**config.mk**
```make
export PLATFORM = asap7
export DESIGN_NAME = widths_concat_repl_decoder
export DESIGN_NICKNAME = d
export VERILOG_FILES = /design/src/rtl/widths_concat_pkg.sv /design/src/rtl/widths_concat_repl_check.sv /design/src/rtl/widths_concat_repl_decoder.sv
export SDC_FILE = /design/constraint.sdc
export NUM_CORES = 1
export LEC_CHECK = 0
export BUFFER_PORTS_ARGS = -buffer_cell BUFx2_ASAP7_75t_R
export CORE_MARGIN = 1
export CORE_UTILIZATION = 40
export CORNER = WC
export CTS_BUF_LIST = BUFx4_ASAP7_75t_R BUFx8_ASAP7_75t_R BUFx16f_ASAP7_75t_R
export CTS_CLUSTER_DIAMETER = 8
export CTS_CLUSTER_SIZE = 24
export DETAILED_ROUTE_END_ITERATION = 7
export GPL_TIMING_DRIVEN = 0
export PLACE_DENSITY = 0.73
export SETUP_SLACK_MARGIN = 20.0
export SKIP_LAST_GASP = 1
export SYNTH_ARGS = -nofsm -noshare
export SYNTH_HDL_FRONTEND = slang
export SYNTH_SLANG_ARGS = --single-unit
```
**constraint.sdc**
```tcl
# times in ps, capacitances in fF
create_clock -name clk -period 320 [get_ports clk]
set_clock_uncertainty 15 [all_clocks]
set_input_delay 16 -clock clk [delete_from_list [all_inputs] [get_ports clk]]
set_output_delay 16 -clock clk [all_outputs]
set_load 3 [all_outputs]
```
**src/rtl/widths_concat_pkg.sv**
```systemverilog
// Shared types and field positions for the 18-bit concat/replication frame.
// Frame layout, MSB first: {pad[1:0], a[3:0], b[1:0], rep_a[3:0], rep_b[5:0]}.
package widths_concat_pkg;

    localparam int A_W     = 4;
    localparam int B_W     = 2;
    localparam int BEAT_W  = 6;
    localparam int FRAME_W = 18;

    localparam int PAD_MSB  = 17;
    localparam int PAD_LSB  = 16;
    localparam int A_MSB    = 15;
    localparam int A_LSB    = 12;
    localparam int B_MSB    = 11;
    localparam int B_LSB    = 10;
    localparam int REPA_MSB = 9;
    localparam int REPA_LSB = 6;
    localparam int REPB_MSB = 5;
    localparam int REPB_LSB = 0;

    typedef struct packed {
        logic [1:0]     pad;
        logic [A_W-1:0] a;
        logic [B_W-1:0] b;
        logic [A_W-1:0] rep_a;
        logic [5:0]     rep_b;
    } frame_t;

    // Named for the beat the assembler expects next.
    typedef enum logic [1:0] {
        S0 = 2'd0,
        S1 = 2'd1,
        S2 = 2'd2
    } state_t;

endpackage

```
**src/rtl/widths_concat_repl_check.sv**
```systemverilog
// Combinational field recovery and padding/replica checks for one frame.
// err_o = {pad_err, rep_a_err, rep_b_err}.
module widths_concat_repl_check
    import widths_concat_pkg::*;
(
    input  frame_t         frame_i,
    output logic [A_W-1:0] a_o,
    output logic [B_W-1:0] b_o,
    output logic [2:0]     err_o
);

    logic pad_err;
    logic rep_a_err;
    logic rep_b_err;

    assign a_o = frame_i.a;
    assign b_o = frame_i.b;

    assign pad_err   = |frame_i.pad;
    assign rep_a_err = frame_i.rep_a != frame_i.a;
    assign rep_b_err = (frame_i.rep_b[5:4] != frame_i.b)
                     | (frame_i.rep_b[3:2] != frame_i.b)
                     | (frame_i.rep_b[1:0] != frame_i.b);

    assign err_o = {pad_err, rep_a_err, rep_b_err};

endmodule

```
**src/rtl/widths_concat_repl_decoder.sv**
```systemverilog
// Three-beat frame assembler with registered valid/ready output.
// Optional saturating bad-frame counter: WIDTHS_CONCAT_REPL_DECODER_ERRCNT_EN.
module widths_concat_repl_decoder #(
    parameter int CNT_W = 8
) (
    input  logic             clk,
    input  logic             rst_n,
    input  logic             in_valid,
    output logic             in_ready,
    input  logic             in_sop,
    input  logic [5:0]       in_data,
    output logic             out_valid,
    input  logic             out_ready,
    output logic [3:0]       out_a,
    output logic [1:0]       out_b,
    output logic [2:0]       out_err,
`ifdef WIDTHS_CONCAT_REPL_DECODER_ERRCNT_EN
    output logic [CNT_W-1:0] err_cnt,
`endif
    output logic             frm_err
);

    import widths_concat_pkg::*;

    state_t              state_q, state_d;
    logic [BEAT_W-1:0]   beat0_q, beat0_d;
    logic [BEAT_W-1:0]   beat1_q, beat1_d;
    logic                frm_err_d;
    logic                load;
    logic                accept;

    logic                out_valid_q;
    logic [A_W-1:0]      out_a_q;
    logic [B_W-1:0]      out_b_q;
    logic [2:0]          out_err_q;
    logic                frm_err_q;

    frame_t              frame;
    logic [A_W-1:0]      chk_a;
    logic [B_W-1:0]      chk_b;
    logic [2:0]          chk_err;

    assign frame = frame_t'({beat0_q, beat1_q, in_data});

    widths_concat_repl_check u_check (
        .frame_i (frame),
        .a_o     (chk_a),
        .b_o     (chk_b),
        .err_o   (chk_err)
    );

    // Final beat may only land when the output slot is free or draining.
    assign in_ready = (state_q != S2) || !out_valid_q || out_ready;
    assign accept   = in_valid && in_ready;

    always_comb begin
        state_d   = state_q;
        beat0_d   = beat0_q;
        beat1_d   = beat1_q;
        frm_err_d = 1'b0;
        load      = 1'b0;
        if (accept) begin
            if (in_sop) begin
                beat0_d   = in_data;
                state_d   = S1;
                frm_err_d = (state_q != S0);
            end else begin
                unique case (state_q)
                    S0: frm_err_d = 1'b1;
                    S1: begin
                        beat1_d = in_data;
                        state_d = S2;
                    end
                    S2: begin
                        load    = 1'b1;
                        state_d = S0;
                    end
                    default: state_d = S0;
                endcase
            end
        end
    end

    always_ff @(posedge clk or negedge rst_n) begin
        if (!rst_n) begin
            state_q   <= S0;
            beat0_q   <= '0;
            beat1_q   <= '0;
            frm_err_q <= 1'b0;
        end else begin
            state_q   <= state_d;
            beat0_q   <= beat0_d;
            beat1_q   <= beat1_d;
            frm_err_q <= frm_err_d;
        end
    end

    always_ff @(posedge clk or negedge rst_n) begin
        if (!rst_n) begin
            out_valid_q <= 1'b0;
            out_a_q     <= '0;
            out_b_q     <= '0;
            out_err_q   <= '0;
        end else if (load) begin
            out_valid_q <= 1'b1;
            out_a_q     <= chk_a;
            out_b_q     <= chk_b;
            out_err_q   <= chk_err;
        end else if (out_valid_q && out_ready) begin
            out_valid_q <= 1'b0;
        end
    end

`ifdef WIDTHS_CONCAT_REPL_DECODER_ERRCNT_EN
    logic [CNT_W-1:0] err_cnt_q;

    always_ff @(posedge clk or negedge rst_n) begin
        if (!rst_n) begin
            err_cnt_q <= '0;
        end else if (load && (|chk_err) && (err_cnt_q != {CNT_W{1'b1}})) begin
            err_cnt_q <= err_cnt_q + CNT_W'(1);
        end
    end

    assign err_cnt = err_cnt_q;
`endif

    assign out_valid = out_valid_q;
    assign out_a     = out_a_q;
    assign out_b     = out_b_q;
    assign out_err   = out_err_q;
    assign frm_err   = frm_err_q;

endmodule

```
**asap7_excerpts/config.mk**
```make
# From asap7/config.mk (excerpt)
# A value set with ?= is a default, which the design's own settings replace.
export DONT_USE_CELLS          = *x1p*_ASAP7* *xp*_ASAP7*
export DONT_USE_CELLS          += SDF* ICG*
export PLACE_DENSITY ?= 0.60
export MIN_ROUTING_LAYER       ?= M2
export MIN_CLK_ROUTING_LAYER   ?= M4
export MAX_ROUTING_LAYER       ?= M7
```
**asap7_excerpts/tech.lef**
```lef
# From asap7/lef/asap7_tech_1x_201209.lef (excerpt)
LAYER M1
  TYPE ROUTING ;
  DIRECTION VERTICAL ;
  PITCH 0.036 ;
  WIDTH 0.018 ;
END M1
LAYER M2
  TYPE ROUTING ;
  DIRECTION HORIZONTAL ;
  WIDTH 0.018 ;
  PITCH 0.045 0.036 ;
END M2
LAYER M3
  TYPE ROUTING ;
  DIRECTION VERTICAL ;
  PITCH 0.036 ;
  WIDTH 0.018 ;
END M3
LAYER M4
  TYPE ROUTING ;
  DIRECTION HORIZONTAL ;
  PITCH 0.048 ;
  WIDTH 0.024 ;
END M4
LAYER M5
  TYPE ROUTING ;
  DIRECTION VERTICAL ;
  PITCH 0.048 ;
  WIDTH 0.024 ;
END M5
LAYER M6
  TYPE ROUTING ;
  DIRECTION HORIZONTAL ;
  PITCH 0.064 ;
  WIDTH 0.032 ;
END M6
LAYER M7
  TYPE ROUTING ;
  DIRECTION VERTICAL ;
  PITCH 0.064 ;
  WIDTH 0.032 ;
  TYPE ROUTING ;
  DIRECTION VERTICAL ;
END M7
# From asap7/lef/asap7sc7p5t_28_R_1x_220121a.lef (excerpt)
SITE asap7sc7p5t
  CLASS CORE ;
  SIZE 0.054 BY 0.270 ;
END asap7sc7p5t
```
**asap7_excerpts/setRC.tcl**
```tcl
# From asap7/setRC.tcl (excerpt)
# Resistance in kohm and capacitance in fF, per um of wire. Final timing uses extracted values instead.
set_layer_rc -layer M2 -resistance 4.62311E-02 -capacitance 1.84542E-01
set_layer_rc -layer M3 -resistance 3.63251E-02 -capacitance 1.53955E-01
set_layer_rc -layer M4 -resistance 2.03083E-02 -capacitance 1.89434E-01
set_layer_rc -layer M5 -resistance 1.93005E-02 -capacitance 1.71593E-01
set_layer_rc -layer M6 -resistance 1.18619E-02 -capacitance 1.76146E-01
set_layer_rc -layer M7 -resistance 1.25311E-02 -capacitance 1.47030E-01
set_wire_rc -signal -resistance 3.23151E-02 -capacitance 1.73323E-01
set_wire_rc -clock -resistance 5.13971E-02 -capacitance 1.44549E-01
```
**asap7_excerpts/cells.lib**
```liberty
/* An excerpt, not the whole library; the values are those that the flow read. Cells: for some kinds
   of gate, the type with the most instances after synthesis of the first run. Some cells of the
   worst setup path after synthesis of the first run are included. Delay tables are given for some
   arcs of that path. Units and nominal conditions, the same in each file, are given once. Other
   cells, attributes and tables are omitted. */
/* asap7/lib/NLDM/asap7sc7p5t_INVBUF_RVT_SS_nldm_220122.lib.gz */
library (asap7sc7p5t_INVBUF_RVT_SS_nldm_211120) {
  delay_model : table_lookup;
  capacitive_load_unit (1,ff);
  leakage_power_unit : "1pW";
  time_unit : "1ps";
  voltage_unit : "1V";
  input_threshold_pct_fall : 50;
  input_threshold_pct_rise : 50;
  nom_temperature : 100;
  nom_voltage : 0.63;
  output_threshold_pct_fall : 50;
  output_threshold_pct_rise : 50;
  slew_lower_threshold_pct_fall : 10;
  slew_lower_threshold_pct_rise : 10;
  slew_upper_threshold_pct_fall : 90;
  slew_upper_threshold_pct_rise : 90;
  operating_conditions (PVT_0P63V_100C) {
    process : 1;
    temperature : 100;
    voltage : 0.63;
  }
  lu_table_template (delay_template_7x7_x1) {
    variable_1 : input_net_transition;
    variable_2 : total_output_net_capacitance;
  }
  cell (INVx1_ASAP7_75t_R) {
    area : 0.04374;
    leakage_power () {
      value : 707.158;
    }
    pin (Y) {
      direction : output;
      function : "!A";
      timing () {
        related_pin : "A";
        timing_sense : negative_unate;
        timing_type : combinational;
        cell_fall (delay_template_7x7_x1) {
          index_1 ("5, 10, 20, 40, 80, 160, 320");
          index_2 ("0.72, 1.44, 2.88, 5.76, 11.52, 23.04, 46.08");
          values ( \
            "8.10077, 11.6397, 18.61, 32.5206, 60.4052, 116.053, 227.272", \
            "10.0385, 13.475, 20.5114, 34.4091, 62.2385, 117.783, 229.035", \
            "13.3213, 17.2632, 24.2587, 38.2193, 66.037, 121.527, 232.688", \
            "17.9629, 23.5335, 31.9242, 45.8725, 73.6283, 129.002, 240.03", \
            "24.2246, 32.2549, 44.0278, 61.344, 89.3587, 144.255, 254.776", \
            "32.7812, 43.8698, 60.0924, 84.6722, 119.795, 176.055, 286.655", \
            "43.8774, 59.4999, 82.2933, 116.631, 166.354, 236.966, 349.355" \
          );
        }
      }
    }
    pin (A) {
      direction : input;
      capacitance : 0.578766;
    }
  }
}
/* asap7/lib/NLDM/asap7sc7p5t_OA_RVT_SS_nldm_211120.lib.gz */
library (asap7sc7p5t_OA_RVT_SS_nldm_211120) {
  cell (OA21x2_ASAP7_75t_R) {
    area : 0.10206;
    leakage_power () {
      value : 2495.68;
    }
    pin (Y) {
      direction : output;
      function : "(A1 * B) + (A2 * B)";
    }
    pin (A1) {
      direction : input;
      capacitance : 0.513005;
    }
    pin (A2) {
      direction : input;
      capacitance : 0.542924;
    }
    pin (B) {
      direction : input;
      capacitance : 0.531608;
    }
  }
}
/* asap7/lib/NLDM/asap7sc7p5t_SEQ_RVT_SS_nldm_220123.lib */
library (asap7sc7p5t_SEQ_RVT_SS_nldm_220123) {
  cell (DFFASRHQNx1_ASAP7_75t_R) {
    area : 0.37908;
    leakage_power () {
      value : 4004.39;
    }
    pin (QN) {
      direction : output;
      function : "IQN";
    }
    pin (CLK) {
      direction : input;
      capacitance : 0.433982;
    }
    pin (D) {
      direction : input;
      capacitance : 0.527811;
    }
    pin (RESETN) {
      direction : input;
      capacitance : 0.704025;
    }
    pin (SETN) {
      direction : input;
      capacitance : 1.02641;
    }
    ff (IQN,IQNN) {
      clear : "!SETN";
      clocked_on : "CLK";
      next_state : "!D";
      preset : "!RESETN";
    }
  }
}
/* asap7/lib/NLDM/asap7sc7p5t_SIMPLE_RVT_SS_nldm_211120.lib.gz */
library (asap7sc7p5t_SIMPLE_RVT_SS_nldm_211120) {
  lu_table_template (delay_template_7x7_x1) {
    variable_1 : input_net_transition;
    variable_2 : total_output_net_capacitance;
  }
  cell (OR4x2_ASAP7_75t_R) {
    area : 0.11664;
    pin (Y) {
      direction : output;
      function : "(A) + (B) + (C) + (D)";
      timing () {
        related_pin : "A";
        timing_sense : positive_unate;
        timing_type : combinational;
        cell_fall (delay_template_7x7_x1) {
          index_1 ("5, 10, 20, 40, 80, 160, 320");
          index_2 ("1.44, 2.88, 5.76, 11.52, 23.04, 46.08, 92.16");
          values ( \
            "64.0277, 71.3758, 82.7989, 101.061, 132.126, 189.505, 301.576", \
            "64.5957, 71.9289, 83.3456, 101.625, 132.75, 190.13, 302.18", \
            "66.2937, 73.6325, 85.0577, 103.321, 134.452, 191.797, 303.895", \
            "70.7894, 78.1117, 89.5411, 107.813, 138.974, 196.313, 308.399", \
            "81.7239, 89.0132, 100.281, 118.549, 149.741, 207.096, 319.169", \
            "99.0807, 106.64, 118.294, 136.991, 168.473, 225.892, 338.036", \
            "124.588, 132.577, 144.474, 163.419, 195.554, 253.277, 365.26" \
          );
        }
      }
    }
    pin (A) {
      direction : input;
      capacitance : 0.552405;
    }
    pin (B) {
      direction : input;
      capacitance : 0.507768;
    }
    pin (C) {
      direction : input;
      capacitance : 0.505396;
    }
    pin (D) {
      direction : input;
      capacitance : 0.523285;
    }
  }
}
```
# Yosys cells after proc, flatten, opt, wreduce, memory -nomap -nowiden
# Index checks and enable logic that the tools add are counted.
# totals
n_memories	0
regBits	25
latch_bits	0
in_bits	11
mem_bits_rw	0
output_inout_bits	12
mem_bits_ro	0
# classes
mul	0
shifts	0
bitwise	3
eq_ne	8
n_div	0
magnitude_cmp	0
addsub	0
muxes	10
reduce_logical	12
# ops
cell	n
$mux W1	8
$ne A2 B2 Y1	3
$ne A2 B2 Y1 const B	2
$ne A4 B4 Y1	1
$pmux W2 S2	1
$reduce_and A2 Y1	2
$reduce_bool A2 Y1	2
$reduce_and A3 Y1	1
$eq A2 B1 Y1 const B	1
$eq A2 B2 Y1 const B	1
$logic_and A1 B1 Y1	2
$logic_not A2 Y1	1
$logic_or A1 B1 Y1	2
$mux W2	1
$or A1 B1 Y1	2
$reduce_or A2 Y1	1
$logic_not A1 Y1	1
$not A1 Y1	1

# Longest topological paths before layout
# Gate-level depths: netlist of the first run.
# depth
depth_word	6
ltp_mapped	5
ltp_nobuf	4

# Modules after synthesis
# From an unflattened synthesis of the first run, not the netlist that was laid out.
# hier_totals
hier_cells	134
area_unflattened_um2	18.939
# by_module_without_submodules
module	instances	cells_each	seq_area_each_um2	area_each_um2
widths_concat_repl_decoder	1	112	9.477	16.811
widths_concat_repl_check	1	22	0.000	2.129

# Worst setup path before layout of the first run
# No wires, ideal clock.
# synth_path
path_kind	reg-to-reg
from	register state_q[1]
to	register beat1_q[4]
setup_ps	34.0
setup_slack_ps	-42.2
t_arrival_ps	313.2
stages_incl_launch_ff	6
period_less_slack_ps	362.2
path_cell_list	DFFASRHQNx1 > INVx1 > OR4x2 > BUFx6f > NAND2x1 > OA21x2
# synth_via
elab_chain_cells	5
elab_cells_between_ends	6
cone_classes	eq/ne (2); reduce/logical (4)
# synth_rtl
element	line	source
from (decl)	widths_concat_repl_decoder.sv:25	state_t state_q, state_d;
from (signal assigned)	widths_concat_repl_decoder.sv:91	state_q <= state_d;
$ne A2 B2 Y1	widths_concat_repl_decoder.sv:53	assign in_ready = (state_q != S2) || !out_valid_q || out_ready;
$logic_or A1 B1 Y1 (2 in series)	widths_concat_repl_decoder.sv:53	
$logic_and A1 B1 Y1	widths_concat_repl_decoder.sv:54	assign accept = in_valid && in_ready;
$reduce_and A3 Y1 (no line) *	n/a	
to (signal assigned)	widths_concat_repl_decoder.sv:93	beat1_q <= beat1_d;
to (decl)	widths_concat_repl_decoder.sv:27	logic [BEAT_W-1:0] beat1_q, beat1_d;
# Mark *: on every way between the ends. The rest lies on a longest branch, timed or not.
# A chain may end at the register's enable or synchronous reset.

# Final worst setup path of the first run
# layout_path
from	register state_q[0]
to	register beat1_q[2]
# Same word-level chain as after synthesis.

# Cells and area after synthesis of the first run, for the excerpt's cell types
# synth_cell_usage
cell	n	area_um2
DFFASRHQNx1	25	9.477
INVx1	22	0.962
OA21x2	15	1.531
OR4x2	1	0.117
types not in the excerpt (20)	53	5.890
all cells	116	17.977

# Slew, load and delay along the worst setup path after synthesis of the first run
# No wires, ideal clock.
# synth_path_start
path_kind	reg-to-reg
launch_clk_at_ps	0.0
# synth_arcs
cell	pins	edge_in_out	in_slew_ps	load_fF	cell_delay_ps	out_arrival_ps
DFFASRHQNx1	CLK to QN	rise to rise	0.0	4.00	103.8	103.8
INVx1	A to Y	rise to fall	77.2	1.99	36.1	139.9
OR4x2	A to Y	fall to fall	38.3	3.89	81.7	221.6
BUFx6f	A to Y	fall to fall	41.5	7.19	40.9	262.5
NAND2x1	B to Y	fall to rise	20.0	0.53	16.3	278.8
OA21x2	B to Y	rise to rise	31.4	0.53	34.4	313.2
# synth_path_end
t_arrival_ps	313.2
required_time_ps	271.0
setup_slack_ps	-42.2

==> results of run 1 <==
[state kept, by name, summed over array words and instances (netlist names)]
name / flops
beat1_q: 6
beat0_q: 6
state_q: 2
out_b: 2
out_a: 4
frm_err: 1
out_err: 3
out_valid: 1
[worst max-delay path, cell delays in order (launching register included)]
cell and delay, ps:
DFFASRHQNx1 127, OR4x2 88, BUFx6f 39, NAND2x1 17, OA21x2 34
[cell usage after synthesis]
cell type	instances	share of area [%]
TIEHIx1	1	0.24
AND2x2	1	0.49
OR3x1	1	0.49
OA21x2	15	8.5
DFFASRHQNx1	25	53
OR4x2	1	0.65
NAND2x1	13	6.3
XNOR2x2	4	3.6
OR2x2	2	0.97
NAND2x2	1	0.81
AND5x2	1	1.6
OR5x2	1	0.73
BUFx4f	1	0.65
OA31x2	1	1.2
OAI21x1	2	1.3
OAI22x1	2	1.6
AOI22x1	1	0.81
INVx1	22	5.4
AO22x1	2	1.5
AOI21x1	3	1.9
AO21x1	4	1.9
AND3x1	9	4.4
BUFx6f	2	1.6
AND4x1	1	0.57
[power groups by stage]
stage          clock (W)  combinational (W)  sequential [W]
2_1_floorplan          0          0.0000553        0.000102
3_3_place_gp           0          0.0000733        0.000104
3_5_place_dp           0          0.0000746        0.000104
4_1_cts        0.0000387          0.0000833        0.000103
5_1_grt        0.0000406          0.0000883        0.000105
6_report       0.0000377          0.0000843        0.000104
[logic make-up (layout without fill, tap and decap cells)]
kind of cell	count (synthesis)	count (layout)
flip-flops	25	25
buffers and inverters	25	85
XOR/XNOR	4	4
AO/OA/AOI/OAI	30	30
other	1	25
AND/OR/NAND/NOR	31	31
[per-layer routing]
| metal | GRT usage, % | share of wire [%] |
|---|---|---|
| M2 | 11.8 | 36 |
| M3 | 11.3 | 51 |
| M4 | 1.78 | 8.5 |
| M5 | 2.15 | 3.8 |
| M6 | 0 | 0 |
| M7 | 0 | 0 |
[repair_timing]
action                     in CTS  in global routing
hold endpoints to repair       41                  2
pin swaps                       8                  1
hold buffers                   18                  2
setup buffers                  13                  0
resized for setup              12                  7
setup endpoints to repair      26                 26
gates cloned                    1                  0
[layout make-up]
class | instances | area share (%)
buffer | 3 | 1.69
clock buffer | 4 | 1.58
inverter | 22 | 3.83
multi-input combinational | 65 | 29.4
sequential | 25 | 36.6
tap | 48 | 5.41
tie | 25 | 4.22
timing repair buffer | 56 | 17.3
[worst paths after layout]
check | from | to | slack, ps | depth (start not counted)
max | state_q[0] | beat1_q[2] | -26 | 4
min | in_data[2] | beat0_q[2] | 5 | 4
max reg2reg | state_q[0] | beat1_q[2] | -26 | 4
min reg2reg | out_err[2] | out_err[2] | 69 | 1
max in group asynchronous | rst_n | beat0_q[3] | 233 | 4
min in group asynchronous | rst_n | out_a[3] | 12 | 4
[through the flow]
stage	TNS (ps)	area (µm²)
2_1_floorplan	-290	19.1
3_3_place_gp	-563	22.1
3_5_place_dp	-735	22.1
4_1_cts	-276	25.4
5_1_grt	-514	25.9
6_report	-413	25.9
==> impl_metrics.yaml, run 1 <==
sta:
  period_share_pct: 108
  finalHoldViolations: 0
  finalSetupViolCount: 24
  maximum_operating_frequency_mhz: 2890
  tightestPinTransition_ps: 165
  grt_setup_unrepaired: "true"
  timing.final.max_slew_violations: 0
  final_period_demand_of_the_worst_path_ps: 346
  postLayoutSetupSlackWorst_ps: -26.5
  hold_ws_ps: 4.72
  slew-limit-headroom_pct: 48.3
drt:
  drt-pass1-iter-count: 3
  wl_per_cell_um: 1.38
  wl_m4_um: 29
  detailroute.wirelength.m3_um: 175
  postRouteAntennaNets: 0
  via_per_inst: 5.29
  drc: 0
  drt-initial-drc-count: 33
  m2_length_um: 123
  postRouteWirelength_um: 342
  via_count: 1311
critical_path:
  critPathLaunchType: "flop"
  cp_max_fo: 6
  cp.arrival_ps: 382
  critical_path_required_ps: 355
  critPathKind: "reg -> reg"
  timing.critical_path.to_type: "flop"
power:
  power.density_nw_per_um2: 8710
  total_power_w: 0.000226
  internal_power_w: 0.000153
  leakage_nw: 255
  power.sequential.fraction_pct: 45.9
  p_comb_share_pct: 37.3
  power.switching_w: 0.0000722
  power.ir.vdd_worst_uv: 1920
  clock_power_share_pct: 16.7
  swShare_pct: 32.0
clock_tree:
  htreeDepth: 1
  ctsRootBufferMaster: "BUFx4"
  cts_buffer_depth: 2
  numClockSinks: 25
  cts_tree: "built"
  clock_pin_slew_on_the_worst_setup_and_hold_paths_ps: 37
  cts_made_buffers: 3
  clk-insertion-delay-late_ps: 76
cells_and_area:
  multi_input_area_um2: 7.61
  synthToLayoutAreaGrowth_pct: 44.0
  leading_cell_type_in_the_layout_fill_and_taps_excluded: "BUFx2"
  final_cell_count_no_fill: 248
  fill_cells: 205
  fin_util_pct: 60.2
  sequential_cell_area_um2: 9.48
  layout-drive-gt1-share_pct: 50.5
  final_net_count: 212
  n_antenna_cell: 0
  final_cell_mix: "BUFx2 (45), DFFASRHQNx1 (25), TIEHIx1 (25)"
yosys:
  syn_area_per_cell_um2: 0.155
  synth.yosys.seq_area_share_pct: 52.7
  main_combinational_cell_family_by_area_after_synthesis: "compound AO/OA/AOI/OAI gates"
  synth_area_um2: 18.0
  syn_inst: 116
  synth_xor_area_share_pct: 3.57
  ys_ff_latch: 25
  synth_simple_gate_area_share_pct: 17.0
  compound_gate_fraction_of_synth_area_pct: 18.8
  yosys_warnings: 1
  synth_adder_area_share_pct: 0
  synth.lib_cells_used.distinct: 24
global_routing:
  number_of_global_route_vias_before_repair: 1270
  grt_first_pass_wirelength_um: 550
  grt_start_max_net_pins: 26
  grt-ovfl-total: 0
  grt_use_total_pct: 5.56
floorplan:
  dieWidth_um: 8.70
  starting_density_of_the_core_pct: 41.8
  floorplan.rows: 24
  core_um2: 43.0
  ioPinCount: 23
  floorplan_die_height_um: 8.70
  floorplan.die_area_um2: 75.7
outcome:
  status: "finished, violations left"
  violations: "negative setup slack"
run:
  maxCapViolCount: 0
place:
  placement.io_buffers: 22
  dp_worst_setup_slack_ps: -52.7
  hpwlAfterDp_um: 240
  gp_routability_congestion: 0.484
  dp_cells: 210
worst_hold_path:
  holdCritPathClass: "in -> reg"
Note: power is estimated with default switching activity, not from simulation.
==> run 2, diff against run 1 <==
PLACE_DENSITY = 0.7   (was 0.73)
clock period = 319 ps   (was 320 ps; I/O delays follow)
==> run 2 against run 1 <==
Non-clock buffer count fell by 2. Clock power rose by 2%. The run still ends with negative setup slack unresolved. Via count fell by 0.61%. Wire length fell by 4.1%.
==> impl_metrics.yaml, run 2 (same netlist as run 1, synthesis figures left out) <==
clock_tree:
  numClockSinks: 25
  clk-insertion-delay-late_ps: 76
  cts_buffer_depth: 2
  clock_pin_slew_on_the_worst_setup_and_hold_paths_ps: 38
  cts_tree: "built"
  cts_made_buffers: 3
  htreeDepth: 1
  ctsRootBufferMaster: "BUFx4"
drt:
  postRouteWirelength_um: 328
  wl_per_cell_um: 1.33
  via_count: 1303
  postRouteAntennaNets: 0
  drt-initial-drc-count: 26
  drc: 0
  via_per_inst: 5.30
  drt-pass1-iter-count: 3
power:
  internal_power_w: 0.000153
  power.density_nw_per_um2: 8770
  power.sequential.fraction_pct: 46.0
  power.ir.vdd_worst_uv: 1950
  swShare_pct: 32.2
  p_comb_share_pct: 37.1
  leakage_nw: 250
  power.switching_w: 0.0000729
  clock_power_share_pct: 16.9
  total_power_w: 0.000226
place:
  hpwlAfterDp_um: 233
  dp_worst_setup_slack_ps: -54.3
  placement.io_buffers: 22
  dpl-instance-area_um2: 22.1
  gp_routability_congestion: 0.487
cells_and_area:
  leading_cell_type_in_the_layout_fill_and_taps_excluded: "BUFx2"
  layout-drive-gt1-share_pct: 50.5
  synthToLayoutAreaGrowth_pct: 43.5
  fin_util_pct: 59.9
  final_cell_mix: "BUFx2 (44), DFFASRHQNx1 (25), TIEHIx1 (25)"
  n_antenna_cell: 0
  final_net_count: 210
  final_area_um2: 25.8
global_routing:
  grt-ovfl-total: 0
  grt_start_max_net_pins: 26
  number_of_global_route_vias_before_repair: 1309
  grt_use_total_pct: 5.64
  grt_first_pass_wirelength_um: 553
sta:
  tns_ps: -316
  final_period_demand_of_the_worst_path_ps: 341
  timing.final.max_slew_violations: 0
  period_share_pct: 107
  finalHoldViolations: 0
  finalSetupViolCount: 23
  grt_setup_unrepaired: "true"
  slew-limit-headroom_pct: 48.3
  tightestPinTransition_ps: 165
  maximum_operating_frequency_mhz: 2930
  postLayoutSetupSlackWorst_ps: -22.2
critical_path:
  rr_startpoint: "state_q[0]"
  path_cells: "BUFx3 > OR3x1 > BUFx3"
  critical_path.slowest_cell: "DFFASRHQNx1"
  cp_max_fo: 5
  worst_r2r_path_depth: 5
  timing.rr.end: "out_a[3]"
  cp.arrival_ps: 310
  cpMostUsedCell: "BUFx3"
  critPathKind: "reg -> out"
  r2r_setup_slack_ps: -22
  timing.critical_path.to_type: "output port"
  critPathLaunchType: "flop"
  critical_path_required_ps: 288
  critical-path-max-stage-delay_ps: 106
floorplan:
  floorplan.rows: 24
  floorplan_die_height_um: 8.70
  ioPinCount: 23
  core_um2: 43.0
  dieWidth_um: 8.70
  starting_density_of_the_core_pct: 41.8
  floorplan.die_area_um2: 75.7
outcome:
  violations: "negative setup slack"
  status: "finished, violations left"
worst_hold_path:
  holdCritPathClass: "in -> reg"
  worst_hold_startpoint: "in_data[5]"
  worstHoldEndpoint: "beat0_q[5]"
  min_path_cells: 4
run:
  maxCapViolCount: 0
## run 2: changes by cell type in the layout (fill, tap and decap cells not counted)
cell / before / now
NAND2x1: 4 / 3
BUFx2: 45 / 44
BUFx3: 7 / 6
NAND2x2: 10 / 11
## run 2: power by group through the flow
stage / clock network (W) / logic [W] / registers (W)
after floorplan: 0 / 0.0000555 / 0.000103
after global placement: 0 / 0.0000734 / 0.000104
after detailed placement: 0 / 0.0000744 / 0.000104
after CTS: 0.0000390 / 0.0000829 / 0.000103
after global routing: 0.0000401 / 0.0000879 / 0.000105
final: 0.0000383 / 0.0000839 / 0.000104
## run 2: final cells by class
class                   count  area (µm²)
plain buffers               3       0.437
clock buffers               4       0.408
fillers                   215        17.2
inverters                  22       0.991
multi-input cells          65        7.67
flip-flops and latches     25        9.48
well taps                  48        1.40
tie cells                  25        1.09
repair buffers             54        4.32
## run 2: worst max-delay path by stage
stage	startpoint	end	slack (ps)	cells after the start
2_1_floorplan	state_q[1]	beat1_q[4]	-36	5
3_3_place_gp	state_q[1]	beat1_q[4]	-49	5
3_5_place_dp	state_q[1]	beat1_q[4]	-54	5
4_1_cts	state_q[1]	in_ready	-22	3
5_1_grt	state_q[1]	in_ready	-30	3
6_report	state_q[1]	in_ready	-22	3
## run 2: critical path: cells and delay by family (launching register included)
kind / cells / cell delay (ps)
buffers and inverters: 2 / 80
flip-flops: 1 / 106
AND/OR/NAND/NOR: 1 / 48
## run 2: metrics by stage
step                instances  hold slack, ps
global route              246            3.68
global placement          210            27.2
detailed placement        210            28.8
CTS                       246            1.96
floorplan                 140           -27.3
finish                    246            3.49
## run 2: layer usage
layer | routed length [µm] | track usage [%] | part of all wire (%)
M7 | 0 | 0 | 0
M6 | 0 | 0 | 0
M5 | 15 | 2.77 | 4.6
M4 | 23 | 1.24 | 7.0
M3 | 174 | 12.4 | 53
M2 | 114 | 10.9 | 35
## run 2: timing repair
item | 4_1_cts | 5_1_grt
setup buffers | 11 | 0
cloned | 1 | 0
endpoints found under the hold margin | 42 | 0
hold buffers | 20 | 0
pin swaps | 14 | 2
endpoints found under the setup margin | 26 | 26
gates resized for setup | 13 | 7
==> run 3, diff against run 2 <==
SYNTH_HIERARCHICAL = 1   (was default)
SYNTH_MINIMUM_KEEP_SIZE = 0   (was default)
==> run 3 against run 2 <==
The run still ends with negative setup slack unresolved. Clock power down 6.5%. Sequential share of layout area down 1.5 points. Wire length up 1.2%. Flip-flop and latch count unchanged. Maximum frequency down 5.9%. Non-clock buffer count up 14. Critical endpoint unchanged.
==> impl_metrics.yaml, run 3 <==
outcome:
  status: "finished, violations left"
  violations: "negative setup slack"
power:
  power.ir.vdd_worst_uv: 1700
  power.density_nw_per_um2: 8310
  leakage_nw: 267
sta:
  tightestPinTransition_ps: 164
  grt_setup_unrepaired: "true"
  maximum_operating_frequency_mhz: 2760
  tns_ps: -687
  timing.final.max_slew_violations: 0
  final_period_demand_of_the_worst_path_ps: 363
  postLayoutSetupSlackWorst_ps: -43.8
  slew-limit-headroom_pct: 48.6
  finalSetupViolCount: 26
  finalHoldViolations: 0
  period_share_pct: 114
cells_and_area:
  layout-drive-gt1-share_pct: 51.6
  multi_input_area_um2: 7.36
  sequential_cell_area_um2: 9.48
  fill_cells: 262
  final_cell_count_no_fill: 269
  leading_cell_type_in_the_layout_fill_and_taps_excluded: "BUFx2"
  final_net_count: 231
  synthToLayoutAreaGrowth_pct: 41.9
  final_cell_mix: "BUFx2 (58), INVx1 (28), DFFASRHQNx1 (25), TIEHIx1 (25), OA21x2 (21)"
  n_antenna_cell: 0
critical_path:
  cp_max_fo: 3
  critical-path-max-stage-delay_ps: 104
  critical_path.slowest_cell: "DFFASRHQNx1"
  critPathKind: "reg -> out"
  timing.critical_path.to_type: "output port"
  path_cells: "INVx1 > OR4x1 > BUFx3 > BUFx6f"
  cp_num_cells: 4
  worst_r2r_path_depth: 5
  timing.critical_path.buf_inv: 3
  critical_path_required_ps: 288
  critical-path-top-delay-family: "flip-flops"
  cp.arrival_ps: 332
  critPathLaunchType: "flop"
worst_hold_path:
  holdCritPathClass: "in -> reg"
  min_path_cells: 5
place:
  dp_worst_setup_slack_ps: -47.2
  gp_routability_congestion: 0.485
  dp_cells: 230
  placement.io_buffers: 22
  hpwlAfterDp_um: 220
drt:
  postRouteAntennaNets: 0
  drc: 0
  drt-pass1-iter-count: 3
  via_count: 1371
  wl_per_cell_um: 1.23
  via_per_inst: 5.10
  postRouteWirelength_um: 332
  drt-initial-drc-count: 18
global_routing:
  number_of_global_route_vias_before_repair: 1365
  grt_use_total_pct: 5.76
  grt-ovfl-total: 0
  grt_start_max_net_pins: 26
  grt_first_pass_wirelength_um: 579
clock_tree:
  clock_pin_slew_on_the_worst_setup_and_hold_paths_ps: 38
  ctsRootBufferMaster: "BUFx4"
  cts_tree: "built"
  htreeDepth: 1
  clk-insertion-delay-late_ps: 78
  cts_buffer_depth: 2
  numClockSinks: 25
  cts_made_buffers: 3
floorplan:
  ioPinCount: 23
  dieWidth_um: 8.88
  floorplan_die_height_um: 8.88
  floorplan.rows: 25
  starting_density_of_the_core_pct: 41.2
  floorplan.die_area_um2: 78.9
  core_um2: 45.9
yosys:
  synth_area_leader_cell: "DFFASRHQNx1"
  synth_area_um2: 18.9
  ys_ff_latch: 25
  post_synth_most_frequent_cells: "INVx1 (28), DFFASRHQNx1 (25), NAND2x1 (24)"
  syn_area_per_cell_um2: 0.141
  synth.lib_cells_used.distinct: 21
  synth.most_common_cell: "INVx1"
  postSynth.topFlopCell: "DFFASRHQNx1"
  syn_inst: 134
  yosys_warnings: 33
  synth_top_cells_by_area: "DFFASRHQNx1 (50%), OA21x2 (11%), NAND2x1 (11%), INVx1 (6.5%), BUFx2 (4.2%)"
  asyncSetResetFlopFracSynth_pct: 100
  synth_top_cell_area_share_pct: 50.0
  synth.yosys.seq_area_share_pct: 50.0
run:
  maxCapViolCount: 0
run 3: changes by cell type after synthesis, sizes merged, moves of 4 or more:
cell   change
AND3       -8
BUF       +11
INV        +6
NAND2     +10
OA21       +6
OR4        +4
XOR2       +4
run 3: final cells by class:
cell class / count / area share (%)
Tie cell: 25 / 4.07
Inverter: 28 / 4.56
Multi-Input combinational cell: 66 / 27.4
Clock inverter: 1 / 0.217
Tap cell: 50 / 5.43
Buffer: 14 / 5.37
Sequential cell: 25 / 35.3
Timing Repair Buffer: 57 / 16.5
Clock buffer: 3 / 1.14
run 3: logic make-up (layout without fill, tap and decap cells):
logic type             count (synthesis)  after routing  share of synthesized area, %
AO/OA/AOI/OAI                         26             26                          15.0
AND/OR/NAND/NOR                       35             35                          17.2
other                                  1             25                         0.231
XOR/XNOR                               5              5                          4.23
flip-flops                            25             25                          50.0
buffers and inverters                 42            103                          13.3
run 3: worst min-delay path: cells and delay by family:
kind | cells | cell delay [ps]
AO/OA/AOI/OAI | 1 | 12
buffers and inverters | 4 | 100
run 3: through the flow:
stage	cell area, µm²	power [W]	hold WS, ps	util [%]
2_1_floorplan	20.1	0.000161	-27.3	-
3_3_place_gp	23.2	0.000178	26.3	50.5
3_5_place_dp	23.2	0.000179	27.2	50.5
4_1_cts	26.6	0.000222	7.30	57.8
5_1_grt	26.9	0.000232	8.93	58.5
6_report	26.9	0.000223	8.89	58.5
run 3: final timing paths:
path / start / to / slack [ps]
min reg2reg: beat1_q[5] / beat1_q[5] / 87
max in group asynchronous: rst_n / beat1_q[2] / 235
max reg2reg: out_valid / out_b[1] / -37
min: out_ready / out_valid / 9
min in group asynchronous: rst_n / out_b[0] / 12
max: state_q[0] / in_ready / -44
run 3: layer usage:
metal,wire length (µm),up-vias,GRT usage [%]
M3,162,72,12.0
M6,0,0,0
M4,31,15,1.90
M7,0,-,0
M2,126,735,11.9
M5,12,0,2.21
M1,-,549,-
run 3: where the power goes:
group          leakage, nW  switching (W)  internal (W)
clock network         5.66      0.0000218     0.0000140
registers             67.0      0.0000123     0.0000879
logic                  194      0.0000374     0.0000497
total                  267      0.0000714      0.000152
run 3: repair_timing:
| action | in CTS | in global routing |
|---|---|---|
| endpoints found under the hold margin | 41 | 0 |
| gates cloned | 1 | 0 |
| pin swaps | 3 | 2 |
| hold buffers | 22 | 0 |
| setup buffers | 11 | 1 |
| gates resized for setup | 10 | 5 |
| endpoints found under the setup margin | 25 | 27 |
